===== src/rtl/lsu_pkg.sv =====
// rtl/lsu_pkg.sv - shared size codes, state encoding and word geometry for the load/store unit
package lsu_pkg;

  localparam logic [1:0] SZ_BYTE = 2'b00;
  localparam logic [1:0] SZ_HALF = 2'b01;
  localparam logic [1:0] SZ_WORD = 2'b10;

  localparam int WORD_BYTES = 4;

  typedef enum logic [2:0] {
    ST_IDLE,
    ST_RD,
    ST_WAITRD,
    ST_WR,
    ST_DONE
  } lsu_state_t;

endpackage


===== src/rtl/lsu_align.sv =====
// rtl/lsu_align.sv - little-endian lane extract/extend for loads and lane merge for sub-word stores
module lsu_align
  import lsu_pkg::*;
(
  input  logic [31:0] rd_word,
  input  logic [31:0] st_data,
  input  logic [1:0]  lane,
  input  logic [1:0]  size,
  input  logic        sign,
  output logic [31:0] ld_data,
  output logic [31:0] merged
);

  logic [7:0]  lane_byte;
  logic [15:0] lane_half;

  always_comb begin
    lane_byte = rd_word[{lane, 3'b000} +: 8];
    lane_half = lane[1] ? rd_word[31:16] : rd_word[15:0];
    ld_data   = rd_word;
    merged    = st_data;
    case (size)
      SZ_BYTE: begin
        ld_data = {{24{sign & lane_byte[7]}}, lane_byte};
        merged  = rd_word;
        merged[{lane, 3'b000} +: 8] = st_data[7:0];
      end
      SZ_HALF: begin
        ld_data = {{16{sign & lane_half[15]}}, lane_half};
        merged  = rd_word;
        merged[{lane[1], 4'b0000} +: 16] = st_data[15:0];
      end
      default: ;
    endcase
  end

endmodule


===== src/rtl/load_store_unit.sv =====
// rtl/load_store_unit.sv - one-at-a-time load/store stage in front of a word-wide data_memory
// Byte/half accesses (read-modify-write stores) exist only when LSU_SUBWORD_EN is defined.
module load_store_unit
  import lsu_pkg::*;
#(
  parameter int MEM_WORDS = 16
) (
  input  logic        CLK,
  input  logic        RST_N,
  input  logic        REQ,
  input  logic        WE,
  input  logic [1:0]  SIZE,
  input  logic        SIGNED,
  input  logic [31:0] ADDR,
  input  logic [31:0] WDATA,
  output logic        READY,
  output logic        DONE,
  output logic        ERR,
  output logic [31:0] RDATA,
  output logic        W_DM,
  output logic [31:0] AD,
  output logic [31:0] WP,
  input  logic [31:0] PR
);

  lsu_state_t  state_q, state_d;
  logic        accept;
  logic        acc_err;
  logic        err_q;
  logic [31:0] ad_q;
  logic [31:0] wp_q;
  logic [31:0] rdata_q;

  assign accept = REQ && (state_q == ST_IDLE);

`ifdef LSU_SUBWORD_EN
  logic        we_q;
  logic        signed_q;
  logic [1:0]  size_q;
  logic [1:0]  lane_q;
  logic [31:0] ld_data;
  logic [31:0] merged;

  // wp_q holds the right-justified store data until WAITRD replaces it with the merged word
  lsu_align u_align (
    .rd_word (PR),
    .st_data (wp_q),
    .lane    (lane_q),
    .size    (size_q),
    .sign    (signed_q),
    .ld_data (ld_data),
    .merged  (merged)
  );
`else
  logic unused_signed;
  assign unused_signed = SIGNED;
`endif

  always_comb begin
    acc_err = 1'b0;
    if (ADDR >= 32'(MEM_WORDS * WORD_BYTES)) acc_err = 1'b1;
`ifdef LSU_SUBWORD_EN
    case (SIZE)
      SZ_BYTE: ;
      SZ_HALF: if (ADDR[0]) acc_err = 1'b1;
      SZ_WORD: if (ADDR[1:0] != 2'b00) acc_err = 1'b1;
      default: acc_err = 1'b1;
    endcase
`else
    if (SIZE != SZ_WORD || ADDR[1:0] != 2'b00) acc_err = 1'b1;
`endif
  end

  always_ff @(posedge CLK or negedge RST_N) begin
    if (!RST_N) state_q <= ST_IDLE;
    else        state_q <= state_d;
  end

  always_comb begin
    state_d = state_q;
    case (state_q)
      ST_IDLE: begin
        if (accept) begin
          if (acc_err)                    state_d = ST_DONE;
          else if (WE && SIZE == SZ_WORD) state_d = ST_WR;
          else                            state_d = ST_RD;
        end
      end
      ST_RD:     state_d = ST_WAITRD;
`ifdef LSU_SUBWORD_EN
      ST_WAITRD: state_d = we_q ? ST_WR : ST_DONE;
`else
      ST_WAITRD: state_d = ST_DONE;
`endif
      ST_WR:     state_d = ST_DONE;
      ST_DONE:   state_d = ST_IDLE;
      default:   state_d = ST_IDLE;
    endcase
  end

  always_ff @(posedge CLK or negedge RST_N) begin
    if (!RST_N) begin
      err_q   <= 1'b0;
      ad_q    <= '0;
      wp_q    <= '0;
      rdata_q <= '0;
`ifdef LSU_SUBWORD_EN
      we_q     <= 1'b0;
      signed_q <= 1'b0;
      size_q   <= SZ_WORD;
      lane_q   <= 2'b00;
`endif
    end else begin
      if (accept) begin
        err_q <= acc_err;
        ad_q  <= {2'b00, ADDR[31:2]};
        if (WE) wp_q <= WDATA;
`ifdef LSU_SUBWORD_EN
        we_q     <= WE;
        signed_q <= SIGNED;
        size_q   <= SIZE;
        lane_q   <= ADDR[1:0];
`endif
      end
      if (state_q == ST_WAITRD) begin
`ifdef LSU_SUBWORD_EN
        if (we_q) wp_q    <= merged;
        else      rdata_q <= ld_data;
`else
        rdata_q <= PR;
`endif
      end
    end
  end

  assign READY = (state_q == ST_IDLE);
  assign DONE  = (state_q == ST_DONE);
  assign ERR   = (state_q == ST_DONE) && err_q;
  assign W_DM  = (state_q == ST_WR);
  assign AD    = ad_q;
  assign WP    = wp_q;
  assign RDATA = rdata_q;

endmodule


===== config.mk =====
export PLATFORM = asap7
export DESIGN_NAME = load_store_unit
export DESIGN_NICKNAME = d
export VERILOG_FILES = /design/src/rtl/lsu_pkg.sv /design/src/rtl/lsu_align.sv /design/src/rtl/load_store_unit.sv
export SDC_FILE = /design/constraint.sdc
export NUM_CORES = 1
export LEC_CHECK = 0
export BUFFER_PORTS_ARGS = -buffer_cell BUFx2_ASAP7_75t_R
export CAP_MARGIN = 0
export CORE_MARGIN = 1.2
export CORE_UTILIZATION = 45
export CORNER = BC
export DETAILED_ROUTE_END_ITERATION = 7
export GPL_ROUTABILITY_DRIVEN = 0
export PLACE_DENSITY_LB_ADDON = 0.15
export SYNTH_ARGS = -nofsm -noshare
export SYNTH_HDL_FRONTEND = slang
export SYNTH_SLANG_ARGS = --single-unit
export TNS_END_PERCENT = 20

===== constraint.sdc =====
# times in ps, capacitances in fF
create_clock -name CLK -period 490 [get_ports CLK]
set_input_delay 49 -clock CLK [delete_from_list [all_inputs] [get_ports CLK]]
set_output_delay 49 -clock CLK [all_outputs]
set_load 1 [all_outputs]

==> reports/qor.yml, run 1 <==
cpMostUsedCell: "AND2x2"
seqCellArea_um2: 37.1
cp.arrival_ps: 276
worst_pin_slew_ps: 215
critPathSlowestCell: "AND2x2"
clockBufferDepth: 2
fin_skew_ps: 2.72
multiInputGateArea_um2: 18.8
outcome: "finished clean"
synth_comb_area_leader: "simple AND/OR/NAND/NOR gates"
grt_pass1_wl_um: 2190
yosys_warnings: 1
leakage_nw: 36.2
path_max_fanout: 64
syn2layout_area_growth_pct: 34.5
clkTransAtPathRegs_ps: 20
setup_slack_ps: 258
hold_buffers: 0
synth-simple-area-share: 0.164
peakVddDrop_mv: 2.66
detail-route-antenna-nets: 0
critPathMaxStageDelay_ps: 87
viasPerCell: 5.78
place_ws_ps: 247
worstSetupPathType: "flop to flop"
grt_max_degree: 65
drv_cap: 0
fp.dieW_um: 14.2
htreeDepth: 3
synth-compound-area-share: 0.137
final.fill_count: 805
fmax_mhz: 4300
hp-class: "input pin to flop"
setup_viol: 0
grt_pass1_vias: 4638
core_area_um2: 136
cts-resized-gates: 0
dp_hpwl_um: 1060
grt.total_usage: 0.0859
postCtsSetupBuffers: 0
drive_above_1_share: 0.348
powerDensity_nw_per_um2: 7540
syn_area_per_cell_um2: 0.142
insertedDiodeCount: 0
required_ps: 534
synth-seq-area-share: 0.597
initial_utilization: 0.458
insertion_delay_ps: 48
ys_types: 19
io_pins: 203
wire_per_inst_um: 1.72
crit_path_end_kind: "flop"
cts_made_buffers: 9
drcViolationCount: 0
dr.pass1.iters: 2
cp_cell_sequence: "AND2x2 > AND2x2 > NOR2x1 > AO21x1"
fin_nets: 825
synth_cells: 437
rrSetupSlack_ps: 258
relSlewSlack: 0.329
cts_tree: "done"
drt_iter0_markers: 118
rsz0062_at_grt: "no"
port_buffers: 199
cts-root-buf: "BUFx4"
routed_wl_um: 1400
fp.dieH_um: 14.2
synthAdderAreaFrac: 0
num_vias: 4702
synth_xor_area_frac: 0
period_needed_ps: 232
overflow: 0
hold_viol: 0
yosys_register_bits: 98
num_rows: 43
clock_sinks: 98
hold_slack_ps: 11.2
die-area_um2: 201
report.final.slew_viol_count: 0
finalCritPeriodShare: 0.474
startpoint_type: "flop"
syn_area_um2: 62.3
fin_setup_tns_ps: 0
==> path summary, 6_finish.rpt <==
path | start | to | depth (start not counted)
max in group asynchronous | RST_N | WP[27]$_DFFE_PN0P_ | 2
max reg2reg | state_q[0]$_DFFE_PN0P_ | RDATA[7]$_DFFE_PN0P_ | 4
min | PR[9] | RDATA[9]$_DFFE_PN0P_ | 2
max | state_q[0]$_DFFE_PN0P_ | RDATA[7]$_DFFE_PN0P_ | 4
min reg2reg | WP[15]$_DFFE_PN0P_ | WP[15]$_DFFE_PN0P_ | 2
min in group asynchronous | RST_N | WP[8]$_DFFE_PN0P_ | 1
==> cells in the final DEF (no fill, tap or decap) <==
master	count
OR2x2	1
OR3x1	2
OR5x1	3
INVx1	100
TIELOx1	2
TIEHIx1	98
DFFASRHQNx1	98
OR4x1	5
OA21x2	1
NAND2x1	1
BUFx4	9
BUFx2	201
BUFx8	4
AND3x1	35
BUFx3	2
AO21x1	94
NOR2x1	33
AND4x1	1
INVx3	1
OAI21x1	1
AND2x2	34
AO32x1	1
==> synthesized netlist by cell type <==
cell type / n / area, µm²
TIELOx1: 1 / 0.0437
NAND2x1: 1 / 0.0875
OR4x1: 5 / 0.510
AO21x1: 94 / 8.22
OAI21x1: 1 / 0.117
AND3x1: 35 / 3.06
OR5x1: 3 / 0.350
NOR2x1: 33 / 2.89
DFFASRHQNx1: 98 / 37.1
AND2x2: 34 / 2.97
BUFx2: 23 / 1.68
INVx1: 100 / 4.37
BUFx3: 2 / 0.175
OR3x1: 2 / 0.175
OA21x2: 1 / 0.102
OR2x2: 1 / 0.0875
TIEHIx1: 1 / 0.0437
AND4x1: 1 / 0.102
AO32x1: 1 / 0.117
==> stage by stage <==
step	total power, mW	utilization	area [µm²]	cells
after floorplan	0.384	-	66.5	535
after global placement	0.455	0.602	81.9	797
after detailed placement	0.457	0.602	81.9	797
after CTS	0.636	0.615	83.7	813
after global routing	0.655	0.615	83.7	813
final	0.631	0.615	83.7	813
==> sequential cells by signal, indices dropped and copies added, names as in the netlist <==
register and flops:
RDATA 32, state_q 3, AD 30, WP 32, err_q 1
==> cell families after synthesis <==
| logic type | count (synthesis) |
|---|---|
| compound gates | 97 |
| buf+inv | 125 |
| flops | 98 |
| simple gates | 115 |
| other cells | 2 |
==> power by group <==
group	internal (mW)	total [mW]	switching, mW
clock	0.0867	0.181	0.0943
sequential	0.279	0.292	0.0127
combinational	0.0810	0.158	0.0770
==> cell type report <==
| cell class | instances | share of cell area |
|---|---|---|
| Sequential cell | 98 | 0.444 |
| Multi-Input combinational cell | 212 | 0.224 |
| Timing Repair Buffer | 201 | 0.175 |
| Tap cell | 86 | 0.0300 |
| Clock buffer | 15 | 0.0211 |
| Inverter | 100 | 0.0522 |
| Tie cell | 100 | 0.0522 |
| Clock inverter | 1 | 0.000871 |
==> metal layers <==
metal / GRT usage / wire length [µm]
M5: 0.0525 / 125
M6: 0 / 0
M7: 0 / 0
M3: 0.152 / 591
M2: 0.185 / 510
M4: 0.0407 / 169
==> critical path: cells and delay by family (launching register included) <==
family	cells	cell delay [ps]
and+or+nand+nor	3	128
AOI/OAI and AO/OA	1	20
DFF	1	55
Power figures use the tool's default switching activity.
==> run 2: changes to the inputs <==
==> constraint.sdc (replaced) <==
# times in ps, capacitances in fF
create_clock -name CLK -period 200 [get_ports CLK]
set_input_delay 20 -clock CLK [delete_from_list [all_inputs] [get_ports CLK]]
set_output_delay 20 -clock CLK [all_outputs]
set_load 1 [all_outputs]
==> run 2 against run 1 <==
Register-to-register slack lost 250 ps. Flip-flop and latch count is the same. Via count grew 17%. Clock skew grew 0.072 ps. Wire length grew 14%. Critical path depth is the same. Sequential share of layout area shrank 5.1 points. Largest power group unchanged.
==> reports/qor.yml, run 2 (same netlist as run 1, synthesis figures left out) <==
clkTransAtPathRegs_ps: 21  # about the same
hold_start: "WDATA[0]"
detail-route-antenna-nets: 0  # unchanged
fp.dieW_um: 14.2  # unchanged
critPathMaxStageDelay_ps: 55  # -32 ps
hold_buffers: 131  # +131
r2r_cells: 4  # unchanged
clock_sinks: 98  # unchanged
drt_iter0_markers: 131  # +11%
cp.depth: 4  # unchanged
cts-root-buf: "BUFx4"
grt_pass1_vias: 5467  # +18%
clockBufferDepth: 2  # unchanged
htreeDepth: 3  # unchanged
peakVddDrop_mv: 6.59  # +150%
cp.arrival_ps: 168  # -108 ps
grt_max_degree: 45  # -31%
syn2layout_area_growth_pct: 51.8
dr.pass1.iters: 4  # +2
critical-path-top-delay-family: "flip-flops"
fin_skew_ps: 2.79  # +0.0724 ps
insertedDiodeCount: 0  # unchanged
place_inst: 807  # +1.3%
num_rows: 43  # unchanged
grt_pass1_wl_um: 2480  # +13%
whs_endpoint: "WP[0]$_DFFE_PN0P_"
fin_util: 0.695  # +0.0795
powerDensity_nw_per_um2: 17100  # +130%
path_max_fanout: 6  # -91%
finalCritPeriodShare: 0.942
hp-class: "input pin to flop"
rsz0062_at_grt: "no"
r2r_end: "AD[4]$_DFFE_PN0P_"
crit_path_end_kind: "output port"
fp.dieH_um: 14.2  # unchanged
fin_setup_tns_ps: 0  # unchanged
finalInstanceArea_um2: 94.5  # +13%
grt.total_usage: 0.0966  # +0.0107
num_vias: 5495  # +17%
drv_cap: 0  # unchanged
relSlewSlack: 0.738  # +0.409
die-area_um2: 201  # unchanged
path_buf_inv: 2  # +2
required_ps: 180  # -354 ps
leakage_nw: 43.3  # +20%
wire_per_inst_um: 1.66  # -3.2%
dp_hpwl_um: 1140  # +7.2%
cp_cell_sequence: "INVx1 > AND3x1 > AND2x2 > BUFx2"
fmax_mhz: 5310
port_buffers: 199  # unchanged
fin_nets: 967  # +17%
outcome: "finished clean"
critPathSlowestCell: "DFFASRHQNx1"
postCtsSetupBuffers: 0  # unchanged
hold_depth: 4  # +2
viasPerCell: 5.76  # -0.41%
startpoint_type: "flop"
dpl_cell_area_um2: 83.0  # +1.4%
period_needed_ps: 188
cts-resized-gates: 0  # unchanged
routed_wl_um: 1590  # +14%
final_cells: 954  # +17%
cts_tree: "done"
insertion_delay_ps: 48  # about the same
io_pins: 203  # unchanged
initial_utilization: 0.458  # unchanged
hold_viol: 0  # unchanged
cts_made_buffers: 9  # unchanged
final.fill_count: 724  # -10%
drcViolationCount: 0  # unchanged
report.final.slew_viol_count: 0  # unchanged
mostFrequentLayoutCells: "331 x BUFx2, 100 x INVx1, 98 x DFFASRHQNx1, 98 x TIEHIx1, 94 x AO21x1"
worstSetupPathType: "flop to output port"
final_common_cell: "BUFx2"
core_area_um2: 136  # unchanged
drive_above_1_share: 0.454  # +0.106
worst_pin_slew_ps: 83.8  # -131 ps
setup_viol: 0  # unchanged
overflow: 0  # unchanged
crit-reg2reg-launch: "state_q[0]$_DFFE_PN0P_"
rrSetupSlack_ps: 13  # -245 ps
hold_slack_ps: 2.86  # -8.32 ps
-- run 2: worst reg2reg max path, stage by stage, from the launching register on --
cell         delay (ps)
DFFASRHQNx1          55
AND4x1               32
BUFx3                41
AND2x2               35
AO21x1               11
-- run 2: area by class of cell --
class	instances	area, µm²	area share
flip-flops and latches	98	37.1	0.393
repair buffers	343	25.5	0.269
multi-input cells	212	18.8	0.199
inverters	100	4.37	0.0463
tie cells	100	4.37	0.0463
well taps	86	2.51	0.0265
clock buffers	14	1.79	0.0190
clock inverters	1	0.0729	0.000771
-- run 2: where the power goes --
part           total (mW)  internal, mW  switching [mW]
registers           0.715         0.683          0.0314
clock network       0.454         0.222           0.232
logic               0.451         0.244           0.207
total                1.62          1.15           0.470
-- run 2: worst max path at each step --
stage	from	end	slack, ps
floorplan	state_q[0]$_DFFE_PN0P_	state_q[1]$_DFFE_PN0P_	30
global placement	state_q[0]$_DFFE_PN0P_	AD[2]$_DFFE_PN0P_	20
detailed placement	state_q[0]$_DFFE_PN0P_	AD[21]$_DFFE_PN0P_	20
CTS	state_q[2]$_DFFE_PN0P_	ERR	10
global route	state_q[2]$_DFFE_PN0P_	ERR	4
finish	state_q[2]$_DFFE_PN0P_	ERR	12
-- run 2: per-stage QoR --
step                power (mW)  worst slack, ps
CTS                       1.63             9.63
floorplan                0.941             29.8
finish                    1.62             11.7
global placement          1.12             20.1
detailed placement        1.12             20.2
global route              1.67             3.74
-- run 2: layer usage --
metal	vias to the layer above	routed length (µm)	track usage
M7	-	0	0
M4	123	193	0.0407
M5	0	108	0.0470
M6	0	0	0
M3	425	742	0.193
M2	2850	542	0.197
M1	2097	-	-
==> run 3: changes to the inputs <==
--- a/config.mk
+++ b/config.mk
@@ -7,7 +7,6 @@
 export LEC_CHECK = 0
 export BUFFER_PORTS_ARGS = -buffer_cell BUFx2_ASAP7_75t_R
 export CAP_MARGIN = 0
-export CORE_MARGIN = 1.2
 export CORE_UTILIZATION = 45
 export CORNER = BC
 export DETAILED_ROUTE_END_ITERATION = 7
==> run 3 against run 2 <==
Clock power rose by 7.5%. Flip-flop and latch count stayed put. Final cell count rose by 0.21%. Non-clock buffer count grew 1. Via count decreased by 0.62%. Register-to-register slack better by 15 ps. Critical path depth is the same. Sequential power about the same. Die area fell by 5.6%. Clock skew fell by 0.13 ps. Fmax is 0.16% lower. Largest power group unchanged.
==> reports/qor.yml, run 3 (same netlist as run 1, synthesis figures left out) <==
path_max_fanout: 6  # unchanged
core_area_um2: 136  # unchanged
fin_skew_ps: 2.66  # -0.130 ps
finalCritPeriodShare: 0.943  # +0.00152
critPathSlowestCell: "DFFASRHQNx1"
p_total_mw: 1.66  # +2.1%
routed_wl_um: 1540  # -2.9%
grt_pass1_wl_um: 2530  # +2.1%
dp_hpwl_um: 1080  # -5.1%
startpoint_type: "flop"
grt_pass1_vias: 5378  # -1.6%
drt_iter0_markers: 141  # +7.6%
drv_cap: 0  # unchanged
rsz0062_at_grt: "no"
cp_cell_sequence: "INVx1 > AND3x1 > AND2x2 > BUFx2"
fin_nets: 968  # +0.10%
critPathMaxStageDelay_ps: 55  # about the same
drive_above_1_share: 0.455  # +0.00126
peakVddDrop_mv: 6.55  # -0.57%
num_vias: 5461  # -0.62%
combPwrFrac: 0.273  # -0.005
leakage_nw: 43.5  # +0.52%
viasPerCell: 5.71  # -0.83%
required_ps: 180  # about the same
fin_util: 0.697  # +0.00236
setup_viol: 0  # unchanged
period_needed_ps: 189  # +0.305 ps
cts_tree: "done"
relSlewSlack: 0.717  # -0.0212
num_rows: 43  # unchanged
die-area_um2: 189  # -5.6%
detail-route-antenna-nets: 0  # unchanged
clkTransAtPathRegs_ps: 20  # about the same
insertedDiodeCount: 0  # unchanged
pwr-share-seq: 0.432  # -0.009
wire_per_inst_um: 1.61  # -3.1%
clockBufferDepth: 2  # unchanged
worstSetupPathType: "flop to output port"
cp.arrival_ps: 169  # about the same
insertion_delay_ps: 47  # about the same
htreeDepth: 3  # unchanged
final_common_cell: "BUFx2"
powerDensity_nw_per_um2: 17400  # +1.8%
initial_utilization: 0.458  # unchanged
p_sw_uw: 467  # -0.78%
hold_viol: 0  # unchanged
final.fill_count: 748  # +3.3%
grt.total_usage: 0.103  # +0.00623
crit_path_end_kind: "output port"
overflow: 0  # unchanged
syn2layout_area_growth_pct: 52.4
drcViolationCount: 0  # unchanged
outcome: "finished clean"
mostFrequentLayoutCells: "332 x BUFx2, 100 x INVx1, 98 x DFFASRHQNx1, 98 x TIEHIx1, 94 x AO21x1"
cts-root-buf: "BUFx4"
cts_made_buffers: 9  # unchanged
grt_max_degree: 42  # -6.7%
switching_share: 0.282  # -0.00831
dr.pass1.iters: 3  # -1
io_pins: 203  # unchanged
power_frac_clock: 0.295  # +0.015
fin_setup_tns_ps: 0  # unchanged
port_buffers: 199  # unchanged
fp.dieH_um: 13.8  # -2.8%
fmax_mhz: 5300  # -0.16%
worst_pin_slew_ps: 90.6  # +6.78 ps
fp.dieW_um: 13.8  # -2.8%
hp-class: "input pin to flop"
p_int_mw: 1.19  # +3.3%
clock_sinks: 98  # unchanged
report.final.slew_viol_count: 0  # unchanged
run 3: cell count changes in the layout (fill, tap and decap cells not counted):
cell	delta
BUFx2	+1
BUFx3	+1
BUFx12	+1
INVx3	-1
run 3: area by class of cell:
cell class	instances	area, µm²	share of cell area
Tap cell	86	2.51	0.0264
Tie cell	100	4.37	0.0461
Inverter	100	4.37	0.0461
Multi-Input combinational cell	212	18.8	0.198
Sequential cell	98	37.1	0.392
Timing Repair Buffer	344	25.6	0.269
Clock buffer	16	2.10	0.0221
run 3: path summary, 6_finish.rpt:
path | to | slack (ps) | cells past startpoint | start
max in group asynchronous | RDATA[2]$_DFFE_PN0P_ | 134 | 4 | RST_N
worst min-delay path | WP[28]$_DFFE_PN0P_ | 3 | 4 | WDATA[28]
worst min register to register | WP[1]$_DFFE_PN0P_ | 48 | 2 | WP[1]$_DFFE_PN0P_
worst max register to register | RDATA[30]$_DFFE_PN0P_ | 27 | 5 | state_q[2]$_DFFE_PN0P_
min in group asynchronous | RDATA[31]$_DFFE_PN0P_ | 8 | 3 | RST_N
worst max-delay path | ERR | 11 | 4 | state_q[2]$_DFFE_PN0P_
run 3: repair_timing:
action / 4_1_cts / 5_1_grt
hold endpoints to repair: 120 / 0
resized for setup: 0 / 0
hold buffers: 132 / 0
setup buffers: 0 / 0
run 3: metrics by stage:
step	hold WS, ps	setup WS [ps]	area, µm²	instances
floorplan	3.10	29.8	66.5	535
global placement	34.7	34.2	83.1	808
detailed placement	35.0	32.4	83.1	808
CTS	1.17	9.14	94.9	956
global route	0.223	3.01	94.9	956
finish	2.96	11.3	94.9	956
run 3: power groups by stage:
stage | combinational [mW] | clock (mW) | sequential [mW]
floorplan | 0.213 | 0 | 0.729
global placement | 0.390 | 0 | 0.731
detailed placement | 0.392 | 0 | 0.732
CTS | 0.451 | 0.495 | 0.716
global route | 0.476 | 0.516 | 0.719
finish | 0.452 | 0.488 | 0.715
run 3: worst max-delay path, delay by kind of cell, from the launching register on:
family / cells / cell delay [ps]
AND/OR/NAND/NOR: 2 / 38
buffers and inverters: 2 / 28
flip-flops: 1 / 55
run 3: metal layers:
| metal | track usage | up-vias | wire length, µm |
|---|---|---|---|
| M1 | - | 2100 | - |
| M4 | 0.0344 | 128 | 159 |
| M2 | 0.224 | 2818 | 547 |
| M7 | 0 | - | 0 |
| M5 | 0.0540 | 0 | 112 |
| M3 | 0.198 | 415 | 720 |
| M6 | 0 | 0 | 0 |
